<file path="src/rtl/mips_instr_decoder_pkg.sv">
// Shared encodings for the MIPS subset decoder: opcode/func values,
// ALU operation codes, Tnew codes and the one-hot flag bundle.
package mips_instr_decoder_pkg;

    // Opcode field values (instruction[31:26])
    localparam logic [5:0] OP_RTYPE = 6'b000000;
    localparam logic [5:0] OP_ORI   = 6'b001101;
    localparam logic [5:0] OP_LUI   = 6'b001111;
    localparam logic [5:0] OP_LW    = 6'b100011;
    localparam logic [5:0] OP_SW    = 6'b101011;
    localparam logic [5:0] OP_BEQ   = 6'b000100;
    localparam logic [5:0] OP_J     = 6'b000010;
    localparam logic [5:0] OP_JAL   = 6'b000011;

    // Function field values for R-type (instruction[5:0])
    localparam logic [5:0] FUNC_ADDU = 6'b100001;
    localparam logic [5:0] FUNC_SUBU = 6'b100011;
    localparam logic [5:0] FUNC_JR   = 6'b001000;

    // ALU operation selected in the execute stage
    typedef enum logic [2:0] {
        ALU_ADDU = 3'd0,
        ALU_SUBU = 3'd1,
        ALU_OR   = 3'd2,
        ALU_LUI  = 3'd3
    } alu_ctr_t;

    // Cycles until a result is available to the hazard unit
    typedef enum logic [1:0] {
        T_PC  = 2'b00,
        T_ALU = 2'b01,
        T_DM  = 2'b10
    } tnew_t;

    // One-hot instruction flags; at most one bit is set
    typedef struct packed {
        logic addu;
        logic subu;
        logic ori;
        logic lui;
        logic lw;
        logic sw;
        logic beq;
        logic j;
        logic jal;
        logic jr;
    } instr_flags_t;

endpackage

</file>
<file path="src/rtl/mips_instr_decoder_if.sv">
// Decoder bus: instruction fields and flush in, combinational flags and
// registered execute-stage controls out.
interface mips_instr_decoder_if;
    logic [5:0] op;
    logic [5:0] func;
    logic       flush;
    logic       addu;
    logic       subu;
    logic       ori;
    logic       lui;
    logic       lw;
    logic       sw;
    logic       beq;
    logic       j;
    logic       jal;
    logic       jr;
    logic       nop;
    logic       illegal;
    logic [5:0] op_e;
    logic [5:0] func_e;
    logic       alu_src_imm_e;
    logic [2:0] alu_ctr_e;
    logic       reg_wr_e;
    logic [1:0] tnew_e;

    modport master (
        output op, func, flush,
        input  addu, subu, ori, lui, lw, sw, beq, j, jal, jr, nop, illegal,
        input  op_e, func_e, alu_src_imm_e, alu_ctr_e, reg_wr_e, tnew_e
    );

    modport slave (
        input  op, func, flush,
        output addu, subu, ori, lui, lw, sw, beq, j, jal, jr, nop, illegal,
        output op_e, func_e, alu_src_imm_e, alu_ctr_e, reg_wr_e, tnew_e
    );
endinterface

</file>
<file path="src/rtl/mips_instr_decoder_instr_flag_decode.sv">
// Pure combinational op/func to one-hot flag decoder. Unlisted encodings,
// including R-type with an unknown func, produce an all-zero flag set.
module instr_flag_decode
    import mips_instr_decoder_pkg::*;
(
    input  logic [5:0]   op,
    input  logic [5:0]   func,
    output instr_flags_t flags
);

    // Decode opcode, then func for R-type, into a single flag
    always_comb begin
        flags = '0;
        case (op)
            OP_RTYPE: begin
                case (func)
                    FUNC_ADDU: flags.addu = 1'b1;
                    FUNC_SUBU: flags.subu = 1'b1;
                    FUNC_JR:   flags.jr   = 1'b1;
                    default:   flags      = '0;
                endcase
            end
            OP_ORI:  flags.ori = 1'b1;
            OP_LUI:  flags.lui = 1'b1;
            OP_LW:   flags.lw  = 1'b1;
            OP_SW:   flags.sw  = 1'b1;
            OP_BEQ:  flags.beq = 1'b1;
            OP_J:    flags.j   = 1'b1;
            OP_JAL:  flags.jal = 1'b1;
            default: flags     = '0;
        endcase
    end

endmodule

</file>
<file path="src/rtl/mips_instr_decoder.sv">
// Instruction decoder at the ID/EX boundary: combinational flags for the
// current instruction plus registered execute-stage control and Tnew.
module mips_instr_decoder
    import mips_instr_decoder_pkg::*;
(
    input  logic                   clk,
    input  logic                   rst_n,
    mips_instr_decoder_if.slave    bus
);

    instr_flags_t flags_d_s;
    instr_flags_t flags_e_s;
    logic         nop_s;
    logic         alu_src_imm_nxt_s;
    alu_ctr_t     alu_ctr_nxt_s;
    logic         reg_wr_nxt_s;
    tnew_t        tnew_s;

    logic [5:0]   op_e_r;
    logic [5:0]   func_e_r;
    logic         alu_src_imm_e_r;
    alu_ctr_t     alu_ctr_e_r;
    logic         reg_wr_e_r;

    instr_flag_decode u_dec_d (
        .op    (bus.op),
        .func  (bus.func),
        .flags (flags_d_s)
    );

    // Re-decode the captured instruction so Tnew follows op_e/func_e exactly
    instr_flag_decode u_dec_e (
        .op    (op_e_r),
        .func  (func_e_r),
        .flags (flags_e_s)
    );

    assign nop_s = (bus.op == 6'd0) && (bus.func == 6'd0);

    assign bus.addu    = flags_d_s.addu;
    assign bus.subu    = flags_d_s.subu;
    assign bus.ori     = flags_d_s.ori;
    assign bus.lui     = flags_d_s.lui;
    assign bus.lw      = flags_d_s.lw;
    assign bus.sw      = flags_d_s.sw;
    assign bus.beq     = flags_d_s.beq;
    assign bus.j       = flags_d_s.j;
    assign bus.jal     = flags_d_s.jal;
    assign bus.jr      = flags_d_s.jr;
    assign bus.nop     = nop_s;
    assign bus.illegal = ~(|flags_d_s) & ~nop_s;

    // Next execute-stage controls; illegal encodings fall through to ADDU with no write
    always_comb begin
        alu_src_imm_nxt_s = flags_d_s.ori | flags_d_s.lui | flags_d_s.lw | flags_d_s.sw;
        reg_wr_nxt_s      = flags_d_s.addu | flags_d_s.subu | flags_d_s.ori |
                            flags_d_s.lui  | flags_d_s.lw   | flags_d_s.jal;
        alu_ctr_nxt_s     = ALU_ADDU;
        if (flags_d_s.subu) begin
            alu_ctr_nxt_s = ALU_SUBU;
        end else if (flags_d_s.ori) begin
            alu_ctr_nxt_s = ALU_OR;
        end else if (flags_d_s.lui) begin
            alu_ctr_nxt_s = ALU_LUI;
        end else begin
            alu_ctr_nxt_s = ALU_ADDU;
        end
    end

    // E-stage registers: async clear, flush inserts an all-zero bubble
    always_ff @(posedge clk or negedge rst_n) begin
        if (!rst_n) begin
            op_e_r          <= 6'd0;
            func_e_r        <= 6'd0;
            alu_src_imm_e_r <= 1'b0;
            alu_ctr_e_r     <= ALU_ADDU;
            reg_wr_e_r      <= 1'b0;
        end else if (bus.flush) begin
            op_e_r          <= 6'd0;
            func_e_r        <= 6'd0;
            alu_src_imm_e_r <= 1'b0;
            alu_ctr_e_r     <= ALU_ADDU;
            reg_wr_e_r      <= 1'b0;
        end else begin
            op_e_r          <= bus.op;
            func_e_r        <= bus.func;
            alu_src_imm_e_r <= alu_src_imm_nxt_s;
            alu_ctr_e_r     <= alu_ctr_nxt_s;
            reg_wr_e_r      <= reg_wr_nxt_s;
        end
    end

    // Tnew of the instruction now in E; branches, jumps and stores produce nothing late
    always_comb begin
        tnew_s = T_PC;
        case (1'b1)
            flags_e_s.addu, flags_e_s.subu,
            flags_e_s.ori,  flags_e_s.lui:  tnew_s = T_ALU;
            flags_e_s.lw:                   tnew_s = T_DM;
            flags_e_s.sw,   flags_e_s.beq,
            flags_e_s.j,    flags_e_s.jal,
            flags_e_s.jr:                   tnew_s = T_PC;
            default:                        tnew_s = T_PC;
        endcase
    end

    assign bus.op_e          = op_e_r;
    assign bus.func_e        = func_e_r;
    assign bus.alu_src_imm_e = alu_src_imm_e_r;
    assign bus.alu_ctr_e     = alu_ctr_e_r;
    assign bus.reg_wr_e      = reg_wr_e_r;
    assign bus.tnew_e        = tnew_s;

endmodule

</file>
<file path="src/flat_wrapper.sv">
// flat-port wrapper written by rule: the top's interface ports become plain ports
module mips_instr_decoder_flat import mips_instr_decoder_pkg::*;
  (clk, rst_n, bus_op, bus_func, bus_flush, bus_addu, bus_subu, bus_ori, bus_lui, bus_lw, bus_sw, bus_beq, bus_j, bus_jal, bus_jr, bus_nop, bus_illegal, bus_op_e, bus_func_e, bus_alu_src_imm_e, bus_alu_ctr_e, bus_reg_wr_e, bus_tnew_e);
  mips_instr_decoder_if bus_i ();
  input  logic clk;
  input  logic rst_n;
  input wire logic [$bits(bus_i.op)-1:0] bus_op;
  input wire logic [$bits(bus_i.func)-1:0] bus_func;
  input wire logic [$bits(bus_i.flush)-1:0] bus_flush;
  output wire logic [$bits(bus_i.addu)-1:0] bus_addu;
  output wire logic [$bits(bus_i.subu)-1:0] bus_subu;
  output wire logic [$bits(bus_i.ori)-1:0] bus_ori;
  output wire logic [$bits(bus_i.lui)-1:0] bus_lui;
  output wire logic [$bits(bus_i.lw)-1:0] bus_lw;
  output wire logic [$bits(bus_i.sw)-1:0] bus_sw;
  output wire logic [$bits(bus_i.beq)-1:0] bus_beq;
  output wire logic [$bits(bus_i.j)-1:0] bus_j;
  output wire logic [$bits(bus_i.jal)-1:0] bus_jal;
  output wire logic [$bits(bus_i.jr)-1:0] bus_jr;
  output wire logic [$bits(bus_i.nop)-1:0] bus_nop;
  output wire logic [$bits(bus_i.illegal)-1:0] bus_illegal;
  output wire logic [$bits(bus_i.op_e)-1:0] bus_op_e;
  output wire logic [$bits(bus_i.func_e)-1:0] bus_func_e;
  output wire logic [$bits(bus_i.alu_src_imm_e)-1:0] bus_alu_src_imm_e;
  output wire logic [$bits(bus_i.alu_ctr_e)-1:0] bus_alu_ctr_e;
  output wire logic [$bits(bus_i.reg_wr_e)-1:0] bus_reg_wr_e;
  output wire logic [$bits(bus_i.tnew_e)-1:0] bus_tnew_e;
  assign bus_i.op = bus_op;
  assign bus_i.func = bus_func;
  assign bus_i.flush = bus_flush;
  assign bus_addu = bus_i.addu;
  assign bus_subu = bus_i.subu;
  assign bus_ori = bus_i.ori;
  assign bus_lui = bus_i.lui;
  assign bus_lw = bus_i.lw;
  assign bus_sw = bus_i.sw;
  assign bus_beq = bus_i.beq;
  assign bus_j = bus_i.j;
  assign bus_jal = bus_i.jal;
  assign bus_jr = bus_i.jr;
  assign bus_nop = bus_i.nop;
  assign bus_illegal = bus_i.illegal;
  assign bus_op_e = bus_i.op_e;
  assign bus_func_e = bus_i.func_e;
  assign bus_alu_src_imm_e = bus_i.alu_src_imm_e;
  assign bus_alu_ctr_e = bus_i.alu_ctr_e;
  assign bus_reg_wr_e = bus_i.reg_wr_e;
  assign bus_tnew_e = bus_i.tnew_e;
  mips_instr_decoder u_core (.clk(clk), .rst_n(rst_n), .bus(bus_i));
endmodule
</file>
<file path="config.mk">
export PLATFORM = asap7
export DESIGN_NAME = mips_instr_decoder_flat
export DESIGN_NICKNAME = d
export VERILOG_FILES = /design/src/rtl/mips_instr_decoder_pkg.sv /design/src/rtl/mips_instr_decoder_if.sv /design/src/rtl/mips_instr_decoder_instr_flag_decode.sv /design/src/rtl/mips_instr_decoder.sv /design/src/flat_wrapper.sv
export SDC_FILE = /design/constraint.sdc
export NUM_CORES = 1
export LEC_CHECK = 0
export ABC_AREA = 1
export BUFFER_PORTS_ARGS = -buffer_cell BUFx2_ASAP7_75t_R
export CORE_MARGIN = 1.5
export CORE_UTILIZATION = 45
export CORNER = BC
export DETAILED_ROUTE_END_ITERATION = 8
export PLACE_DENSITY = 0.78
export SLEW_MARGIN = 30
export SYNTH_ARGS = -nofsm -noshare
export SYNTH_HDL_FRONTEND = slang
export SYNTH_SLANG_ARGS = --single-unit
</file>
<file path="constraint.sdc">
# times in ps, capacitances in fF
create_clock -name clk -period 95 [get_ports clk]
set_input_delay 4.75 -clock clk [delete_from_list [all_inputs] [get_ports clk]]
set_output_delay 4.75 -clock clk [all_outputs]
set_load 10 [all_outputs]
</file>
==> out/qor.yml, run 1 <==
portBuffers: 44
cts_inserted_buffers: 3
synth_area_sq_um: 15.0
yosysWarnings: 1
synth_cell_types: 24
synth_seq_area_share_pct: 40.5
status: "aborted with a tool error"
synth_simple_gate_area_share_pct: 45.0
die_w_microns: 8.77
dp_cells: 238
gp_congestion: 0.527
synth-seq-cells: 16
clock_sinks: 16
ioPinCount: 46
synth-compound-area-share_pct: 3.70
num_rows: 20
worst-ep-kind: "output port"
worst_endpoint: "bus_tnew_e[0]"
postSynthAreaPerCell_sq_um: 0.128
hpwl_microns: 280
grt_max_degree: 17
die_h_microns: 8.77
cts-root-buf: "BUFx2"
pre_cts_slack_ps: -39.8
synth_comb_area_leader: "simple AND/OR/NAND/NOR gates"
htree_levels: 1
start_util_pct: 48.4
syn_inst: 117
firstError: "[ERROR DPL-0038] Utilization greater than 100%, impossible to legalize"
synth-adder-area-share_pct: 0
stop_stage: "global routing (5_1_grt)"
yosys.area_share.xor_xnor_pct: 0
clockBufferDepth: 2
through the flow:
stage               hold slack [ps]  area (sq um)  setup TNS, ps
CTS                           0.774          29.6           -437
detailed placement             9.65          22.3           -380
global placement               9.29          22.3           -363
floorplan                     -12.2          16.0           -108
logic make-up after synthesis:
family / count (synthesis)
compound gates: 5
buf+inv: 31
flops: 16
other cells: 2
simple gates: 63
Yosys cell counts:
cell	count	area, sq um
NAND3x1	6	0.962
TIEHIx1	1	0.0437
OAI21x1	1	0.117
OA21x2	2	0.204
NAND2x2	1	0.146
AND3x1	2	0.175
TIELOx1	1	0.0437
NOR2x2	6	0.875
AND5x1	1	0.117
NOR2x1	22	1.92
AND3x2	1	0.102
AND2x2	10	0.875
NAND2x1	9	0.787
INVx3	2	0.146
OR2x2	1	0.0875
AND3x4	1	0.204
BUFx4f	1	0.117
AOI21x1	2	0.233
INVx1	27	1.18
DFFASRHQNx1	16	6.07
NAND3x2	1	0.292
AND4x1	1	0.102
BUFx2	1	0.0729
OR3x1	1	0.0875
what timing repair did:
action | 4_1_cts
hold endpoints to repair | 28
setup buffers | 14
resized for setup | 138
endpoints found under the setup margin | 30
hold buffers | 18
pin swaps | 30
==> run 2: changes to the inputs <==
--- a/config.mk
+++ b/config.mk
@@ -7,11 +7,11 @@
 export LEC_CHECK = 0
 export ABC_AREA = 1
 export BUFFER_PORTS_ARGS = -buffer_cell BUFx2_ASAP7_75t_R
-export CORE_MARGIN = 1.5
-export CORE_UTILIZATION = 45
+export CORE_AREA = 1.5 1.5 9.6 9.8
 export CORNER = BC
 export DETAILED_ROUTE_END_ITERATION = 8
-export PLACE_DENSITY = 0.78
+export DIE_AREA = 0 0 11.1 11.3
+export PLACE_DENSITY_LB_ADDON = 0.15
 export SLEW_MARGIN = 30
 export SYNTH_ARGS = -nofsm -noshare
 export SYNTH_HDL_FRONTEND = slang
==> constraint.sdc (replaced) <==
# times in ps, capacitances in fF
create_clock -name clk -period 120 [get_ports clk]
set_input_delay 6 -clock clk [delete_from_list [all_inputs] [get_ports clk]]
set_output_delay 6 -clock clk [all_outputs]
set_load 10 [all_outputs]
==> run 2 against run 1 <==
The flow now finishes, with violations (negative hold slack, negative setup slack). Synthesized cell count is the same. Synthesized area is the same.
==> out/qor.yml, run 2 <==
power_density_nw_per_um2: 16000
area_growth_pct: 80.0
core_sq_um: 65.2
m3_usage_pct: 8.25
crit_path_cell_trace: "INVx3 > OA21x2 > OR3x1 > AOI21x1 > BUFx6f"
status: "complete, but fails checks"
cp_top_family: "flip-flops"
whs_ps: -0.583
p_sw_share_pct: 39.6
rsz0062_at_grt: "yes"
cpPeakStageDelay_ps: 50
gp_congestion: 0.491
p_total_mw: 0.431
p_int_mw: 0.260
routed_wl_microns: 374
htree_levels: 1
grt_use_total_pct: 3.80
postSynthAreaPerCell_sq_um: 0.128
num_rows: 30
synth_seq_area_share_pct: 40.5
die_w_microns: 11.1
m4_usage_pct: 1.25
grtUsagem2_pct: 6.93
slew_viol_final: 0
cts_tree: "built"
grt_pass1_wl_microns: 612
dp_cells: 258
cts-root-buf: "BUFx2"
synth_ff_type: "DFFASRHQNx1"
overflow: 0
critPathBufInv: 2
clockBufferDepth: 2
clock_sinks: 16
grt_max_degree: 17
clkPwrFrac_pct: 21.1
slowest_stage: "DFFASRHQNx1"
fin_nets: 240
worst_ep_required_time_ps: 114
power_frac_comb_pct: 45.1
synth_cell_types: 24
hpwl_microns: 316
crit_fanout: 3
start_util_pct: 23.0
ir_worst_vdd_mv: 3.31
cts_inserted_buffers: 3
vias: 1244
final_cell_mix: "BUFx2, BUFx3, INVx1, NOR2x1"
first_pass_iters: 2
top_usage_layer: "M3"
setup-violations-final: 5
clk_pin_slew_ps: 19
max_freq_mhz: 6270
drive_gt1_share_pct: 57.8
yosysWarnings: 1
synth_area_sq_um: 15.0
setup_slack_ps: -39.5
synth.area.top_cells: "DFFASRHQNx1, NOR2x1, INVx1"
finalHoldViolations: 2
critPathLaunchType: "flop"
synthArstFlopShare_pct: 100
crit_type: "flop to output port"
critical_path_arrival_ps: 153
p_leak_nw: 16.4
synth-seq-cells: 16
drc_errors: 0
min_period_ps: 159
postRouteAntennaNets: 0
viasPerCell: 4.40
max-slew-margin-rel_pct: 83.9
switchingPower_mw: 0.171
min_path_type: "primary input to async pin"
tns_ps: -86.7
netlist_top_cells_count: "INVx1, NOR2x1, DFFASRHQNx1, AND2x2, NAND2x1"
drv_cap: 0
dieArea_sq_um: 125
ioPinCount: 46
diodes: 0
portBuffers: 44
fin_crit_sh_pct: 133
drtIter0Drc: 8
violations: "negative hold slack, negative setup slack"
crit_path_end_kind: "output port"
grt_pass1_vias: 1317
worstMarginPinSlew_ps: 51.4
syn_inst: 117
routedWlPerCell_microns: 1.32
pwr-share-seq_pct: 33.9
fin_cells: 283
synth_top_area_share_pct: 40.5
synth.most_common_cell: "INVx1"
die_h_microns: 11.3
synth_top_area_cell: "DFFASRHQNx1"
[run 2: worst max path at each step]
stage	endpoint	cells after the start	slack, ps	start
3_3_place_gp	bus_illegal	7	-20	bus_op[4]
3_5_place_dp	bus_illegal	7	-22	bus_op[4]
6_report	bus_tnew_e[0]	5	-39	u_core.bus.op_e[0]
5_1_grt	bus_tnew_e[0]	5	-44	u_core.bus.op_e[0]
4_1_cts	bus_tnew_e[0]	5	-40	u_core.bus.op_e[0]
2_1_floorplan	bus_tnew_e[1]	2	-21	u_core.bus.op_e[1]
[run 2: routing by layer]
metal	wire, microns	up-vias
M6	0	0
M5	24	0
M1	-	533
M4	23	25
M3	194	54
M2	131	632
M7	0	-
[run 2: power groups by stage]
stage          logic [mW]  clock network [mW]  registers [mW]
5_1_grt             0.202              0.0974           0.146
4_1_cts             0.189              0.0936           0.146
2_1_floorplan      0.0958                   0           0.149
3_3_place_gp        0.153                   0           0.150
6_report            0.194              0.0908           0.146
3_5_place_dp        0.153                   0           0.150
[run 2: cell families after synthesis]
| kind of cell | synth area share (%) |
|---|---|
| and+or+nand+nor | 45.0 |
| buffers and inverters | 10.1 |
| DFF | 40.5 |
| AOI/OAI and AO/OA | 3.70 |
| other | 0.585 |
[run 2: timing repair]
item | CTS | global route
hold buffers | 15 | 0
setup buffers | 5 | 2
hold endpoints to repair | 27 | 0
setup endpoints to repair | 12 | 14
pin swaps | 20 | 8
resized for setup | 58 | 16
[run 2: cell type report]
class	instances	area (sq um)
inverter	29	1.44
sequential	16	6.07
multi-input combinational	68	7.93
tie	17	0.744
fill	352	38.2
tap	60	1.75
timing repair buffer	90	8.78
clock buffer	3	0.219
[run 2: stage by stage]
step                      hold slack (ps)  setup slack (ps)  area [sq um]  utilization, %
after floorplan                     -10.9             -21.5          15.7               -
after global placement               11.6             -20.1          22.6            34.7
after detailed placement             11.6             -22.1          22.6            34.7
after CTS                           0.107             -39.9          26.2            40.2
after global routing                0.278             -44.1          26.9            41.3
final                              -0.583             -39.5          26.9            41.3
(Power assumes the default switching activity.)
==> run 3: changes to the inputs <==
--- a/config.mk
+++ b/config.mk
@@ -6,12 +6,13 @@
 export NUM_CORES = 1
 export LEC_CHECK = 0
 export ABC_AREA = 1
-export BUFFER_PORTS_ARGS = -buffer_cell BUFx2_ASAP7_75t_R
 export CORE_AREA = 1.5 1.5 9.6 9.8
 export CORNER = BC
 export DETAILED_ROUTE_END_ITERATION = 8
 export DIE_AREA = 0 0 11.1 11.3
+export DONT_BUFFER_PORTS = 1
 export PLACE_DENSITY_LB_ADDON = 0.15
+export REMOVE_ABC_BUFFERS = 1
 export SLEW_MARGIN = 30
 export SYNTH_ARGS = -nofsm -noshare
 export SYNTH_HDL_FRONTEND = slang
==> run 3 against run 2 <==
The run ends with negative setup slack unresolved. Total power decreased by 0.54%. Clock power grew 46%. Sequential share of layout area rose by 3.9 points.
==> out/qor.yml, run 3 (same netlist as run 2, synthesis figures left out) <==
critical_path_arrival_ps: 152
drc_errors: 0
finalHoldViolations: 0
fin_nets: 213
fill_cells: 354
hpwl_microns: 289
min_period_ps: 158
critPathBufInv: 1
postRouteAntennaNets: 0
drv_cap: 0
whs_ps: 1.44
overflow: 0
routedWlPerCell_microns: 1.32
htree_levels: 1
drt-m2-wl_microns: 113
pwr-share-seq_pct: 34.0
route.m3.wl_microns: 158
cts-root-buf: "BUFx2"
ir_worst_vdd_mv: 3.32
portBuffers: 0
wl_m4_microns: 33
mostFrequentLayoutCell: "BUFx2"
max_freq_mhz: 6320
p_leak_nw: 11.9
crit_fanout: 3
drive_gt1_share_pct: 50.3
p_int_mw: 0.269
ioPinCount: 46
die_w_microns: 11.1
num_rows: 30
p_total_mw: 0.429
crit_type: "flop to output port"
die_h_microns: 11.3
gp_congestion: 0.498
first_pass_iters: 2
viasPerCell: 4.46
area_growth_pct: 53.5
cts_tree: "built"
p_sw_share_pct: 37.3
grt_pass1_wl_microns: 556
path_depth: 5
setup-violations-final: 4
rsz0062_at_grt: "yes"
status: "complete, but fails checks"
power_density_nw_per_um2: 18700
crit_path_end_kind: "output port"
routed_wl_microns: 340
power_frac_comb_pct: 35.0
diodes: 0
cts_inserted_buffers: 3
worstMarginPinSlew_ps: 67.3
tns_ps: -94.2
drtIter0Drc: 4
clkPwrFrac_pct: 31.0
slowest_stage: "DFFASRHQNx1"
worst_ep_required_time_ps: 114
vias: 1147
clk_pin_slew_ps: 20
slew_viol_final: 0
pre_cts_slack_ps: -2.22
min_path_type: "primary input to flop"
place_area_sq_um: 18.7
setup_slack_ps: -38.3
core_sq_um: 65.2
start_util_pct: 23.0
critPathLaunchType: "flop"
grt_pass1_vias: 1191
grt_max_degree: 17
cpPeakStageDelay_ps: 47
fin_crit_sh_pct: 132
final_cell_mix: "BUFx2, NOR2x1, INVx1, DFFASRHQNx1, TIEHIx1"
grt_use_total_pct: 3.53
final_area_sq_um: 23.0
clock_sinks: 16
clockBufferDepth: 2
dieArea_sq_um: 125
violations: "negative setup slack"
crit_path_cell_trace: "AND2x2 > AND3x1 > NAND2x1 > AOI21x1 > BUFx6f"
max-slew-margin-rel_pct: 79.0
switchingPower_mw: 0.160
hold_depth: 4
cp_top_family: "flip-flops"
==> run 3: cell types whose count changed in the layout (fill, tap and decap cells not counted), moves of 2 or more <==
cell,change
BUFx6f,-8
AND2x2,+2
BUFx3,-24
NOR2x1,+3
BUFx12f,-3
BUFx4f,-2
NOR2x2,-3
AND2x4,-2
BUFx2,+10
INVx2,+2
==> run 3: per-stage QoR <==
step,cells,util [%]
4_1_cts,255,34.7
2_1_floorplan,130,-
6_report,257,35.2
5_1_grt,257,35.2
3_3_place_gp,205,28.6
3_5_place_dp,205,28.6
==> run 3: final timing paths <==
path	start	end	slack, ps
worst max-delay path	u_core.bus.op_e[2]	bus_tnew_e[0]	-38
worst min-delay path	bus_op[2]	u_core.bus.alu_src_imm_e	1
max in group asynchronous	rst_n	u_core.bus.alu_ctr_e[1]	96
min in group asynchronous	rst_n	u_core.bus.func_e[0]	10
==> run 3: power by group through the flow <==
stage / combinational [mW] / clock (mW) / sequential (mW)
5_1_grt: 0.156 / 0.142 / 0.146
4_1_cts: 0.148 / 0.136 / 0.146
2_1_floorplan: 0.0914 / 0 / 0.149
3_3_place_gp: 0.106 / 0 / 0.149
3_5_place_dp: 0.106 / 0 / 0.149
6_report: 0.150 / 0.133 / 0.146
==> run 3: area by class of cell <==
type,count,area [sq um],share of cell area [%]
tie,17,0.744,3.24
multi-input combinational,68,7.35,32.0
inverter,29,1.44,6.29
sequential,16,6.07,26.4
clock buffer,4,0.394,1.71
tap,60,1.75,7.62
timing repair buffer,63,5.22,22.7
==> run 3: repair_timing <==
item                       CTS  global route
gates resized for setup      8             7
setup endpoints to repair    8            11
hold buffers                43             1
cloned                       0             0
hold endpoints to repair    32             1
setup buffers                3             1
pin swaps                    2             3
==> run 3: layer usage <==
layer  track usage, %  vias up  share of wire (%)
M5               2.37        0                 10
M2               6.24      577                 33
M4               1.38       26                9.7
M3               7.30       63                 46
M7                  0        -                  0
M6                  0        0                  0
M1                  -      481                  -
==> run 4: changes to the inputs <==
--- a/config.mk
+++ b/config.mk
@@ -6,11 +6,11 @@
 export NUM_CORES = 1
 export LEC_CHECK = 0
 export ABC_AREA = 1
+export BUFFER_PORTS_ARGS = -buffer_cell BUFx2_ASAP7_75t_R
 export CORE_AREA = 1.5 1.5 9.6 9.8
 export CORNER = BC
 export DETAILED_ROUTE_END_ITERATION = 8
 export DIE_AREA = 0 0 11.1 11.3
-export DONT_BUFFER_PORTS = 1
 export PLACE_DENSITY_LB_ADDON = 0.15
 export REMOVE_ABC_BUFFERS = 1
 export SLEW_MARGIN = 30
==> run 4 against run 3 <==
The run still ends with negative setup slack unresolved. Critical path type unchanged. First-iteration DRC count rose to 5.8 times the previous value. Global-route usage rose by 0.15 points. Sequential power barely moved. Final area rose by 17%. Die area did not move. Maximum frequency rose by 0.26%. Clock power barely moved. Total power rose by 9.0%. Sequential cell count did not move. Sequential share of layout area fell by 3.8 points. Setup slack improved by 0.41 ps. Non-clock buffer count rose by 24.
==> out/qor.yml, run 4 (same netlist as run 2, synthesis figures left out) <==
ioPinCount: 46
grt_use_total_pct: 3.67
route.m3.wl_microns: 183
first_pass_iters: 2
hold_depth: 4
worst_ep_required_time_ps: 114
fin_crit_sh_pct: 132
vias: 1214
min_path_type: "primary input to flop"
routedWlPerCell_microns: 1.27
clk_pin_slew_ps: 20
max-slew-margin-rel_pct: 84.2
regArea_sq_um: 6.07
core_sq_um: 65.2
ir_worst_vdd_mv: 4.47
start_util_pct: 23.0
p_leak_nw: 16.4
grt_pass1_vias: 1308
num_rows: 30
clock_sinks: 16
p_sw_share_pct: 37.1
fin_nets: 237
min_period_ps: 158
violations: "negative setup slack"
max_freq_mhz: 6340
finalHoldViolations: 0
final_cell_mix: "BUFx3, BUFx2, INVx1, NOR2x1"
slowest_stage: "DFFASRHQNx1"
power_frac_comb_pct: 40.7
setup-violations-final: 3
crit_fanout: 3
status: "complete, but fails checks"
switchingPower_mw: 0.173
tns_ps: -71.3
critical_path_arrival_ps: 152
overflow: 0
clockBufferDepth: 2
cp-startpoint: "u_core.bus.op_e[0]"
critPathLaunchType: "flop"
grt_max_degree: 17
mostFrequentLayoutCell: "BUFx3"
grt_pass1_wl_microns: 592
worstMarginPinSlew_ps: 50.5
multiInputGateArea_sq_um: 7.99
cpPeakStageDelay_ps: 47
routed_wl_microns: 358
drc_errors: 0
crit_path_cell_trace: "INVx2 > OA21x2 > OR3x1 > AOI21x1 > BUFx6f"
pwr-share-seq_pct: 31.1
die_h_microns: 11.3
htree_levels: 1
drt-m2-wl_microns: 133
cts_inserted_buffers: 3
wl_m4_microns: 20
min_from: "bus_op[1]"
setup_slack_ps: -37.8
slew_viol_final: 0
postRouteAntennaNets: 0
hold-path-endpoint: "u_core.bus.op_e[1]"
cts_tree: "built"
crit_type: "flop to output port"
cts-root-buf: "BUFx2"
fill_cells: 373
power_density_nw_per_um2: 17400
die_w_microns: 11.1
dieArea_sq_um: 125
clkPwrFrac_pct: 28.2
diodes: 0
p_total_mw: 0.467
drive_gt1_share_pct: 57.0
area_growth_pct: 79.4
portBuffers: 44
drv_cap: 0
gp_congestion: 0.510
drtIter0Drc: 23
crit_path_end_kind: "output port"
rsz0062_at_grt: "yes"
hpwl_microns: 323
viasPerCell: 4.32
p_int_mw: 0.294
run 4: cell count changes in the layout (fill, tap and decap cells not counted), moves of 2 or more:
cell     delta
BUFx2      -12
BUFx6f      +6
AND2x2      -3
NOR2x1      -3
BUFx3      +23
BUFx12f     +3
INVx2       -2
AND2x4      +3
INVx1       +2
BUFx4f      +4
NOR2x2      +3
run 4: repair_timing:
action	CTS	global route
setup buffers	2	1
hold endpoints to repair	26	0
setup endpoints to repair	12	18
hold buffers	15	0
gates resized for setup	55	19
pin swaps	18	6
run 4: how the worst max path moves through the flow:
stage / end / cells after the start
floorplan: bus_tnew_e[0] / 4
global placement: bus_illegal / 7
detailed placement: bus_illegal / 7
CTS: bus_tnew_e[0] / 5
global route: bus_tnew_e[0] / 5
finish: bus_tnew_e[0] / 5
run 4: cell type report:
| type | instances | share of cell area (%) |
|---|---|---|
| timing repair buffer | 87 | 31.6 |
| multi-input combinational | 68 | 29.8 |
| sequential | 16 | 22.6 |
| tap | 60 | 6.52 |
| inverter | 29 | 5.27 |
| tie | 17 | 2.77 |
| clock buffer | 4 | 1.47 |
run 4: metrics by stage:
stage	setup WS, ps	utilization, %	hold slack, ps	cells	cell area (sq um)
after floorplan	-37.7	-	-10.9	130	15.4
after global placement	-18.4	34.9	11.5	259	22.7
after detailed placement	-20.0	34.9	11.7	259	22.7
after CTS	-39.9	40.2	0.623	280	26.2
after global routing	-43.6	41.2	1.17	281	26.8
final	-37.8	41.2	1.55	281	26.8
run 4: power groups by stage:
stage / Clock, mW / Combinational, mW / Sequential [mW]
final: 0.132 / 0.190 / 0.146
after detailed placement: 0 / 0.155 / 0.149
after floorplan: 0 / 0.0914 / 0.149
after CTS: 0.135 / 0.185 / 0.145
after global placement: 0 / 0.155 / 0.149
after global routing: 0.139 / 0.198 / 0.146
run 4: metal layers:
layer  share of wire [%]  global-route usage [%]  vias to the layer above
M7                     0                       0                        -
M6                     0                       0                        0
M5                   5.3                    1.86                        0
M4                   5.6                   0.835                       23
M3                    51                    8.02                       50
M2                    37                    7.06                      613
M1                     -                       -                      528
run 4: critical path, delay by kind of cell, from the launching register on:
kind / cells / cell delay, ps
flops: 1 / 47
buf+inv: 2 / 27
compound gates: 2 / 25
simple gates: 1 / 21
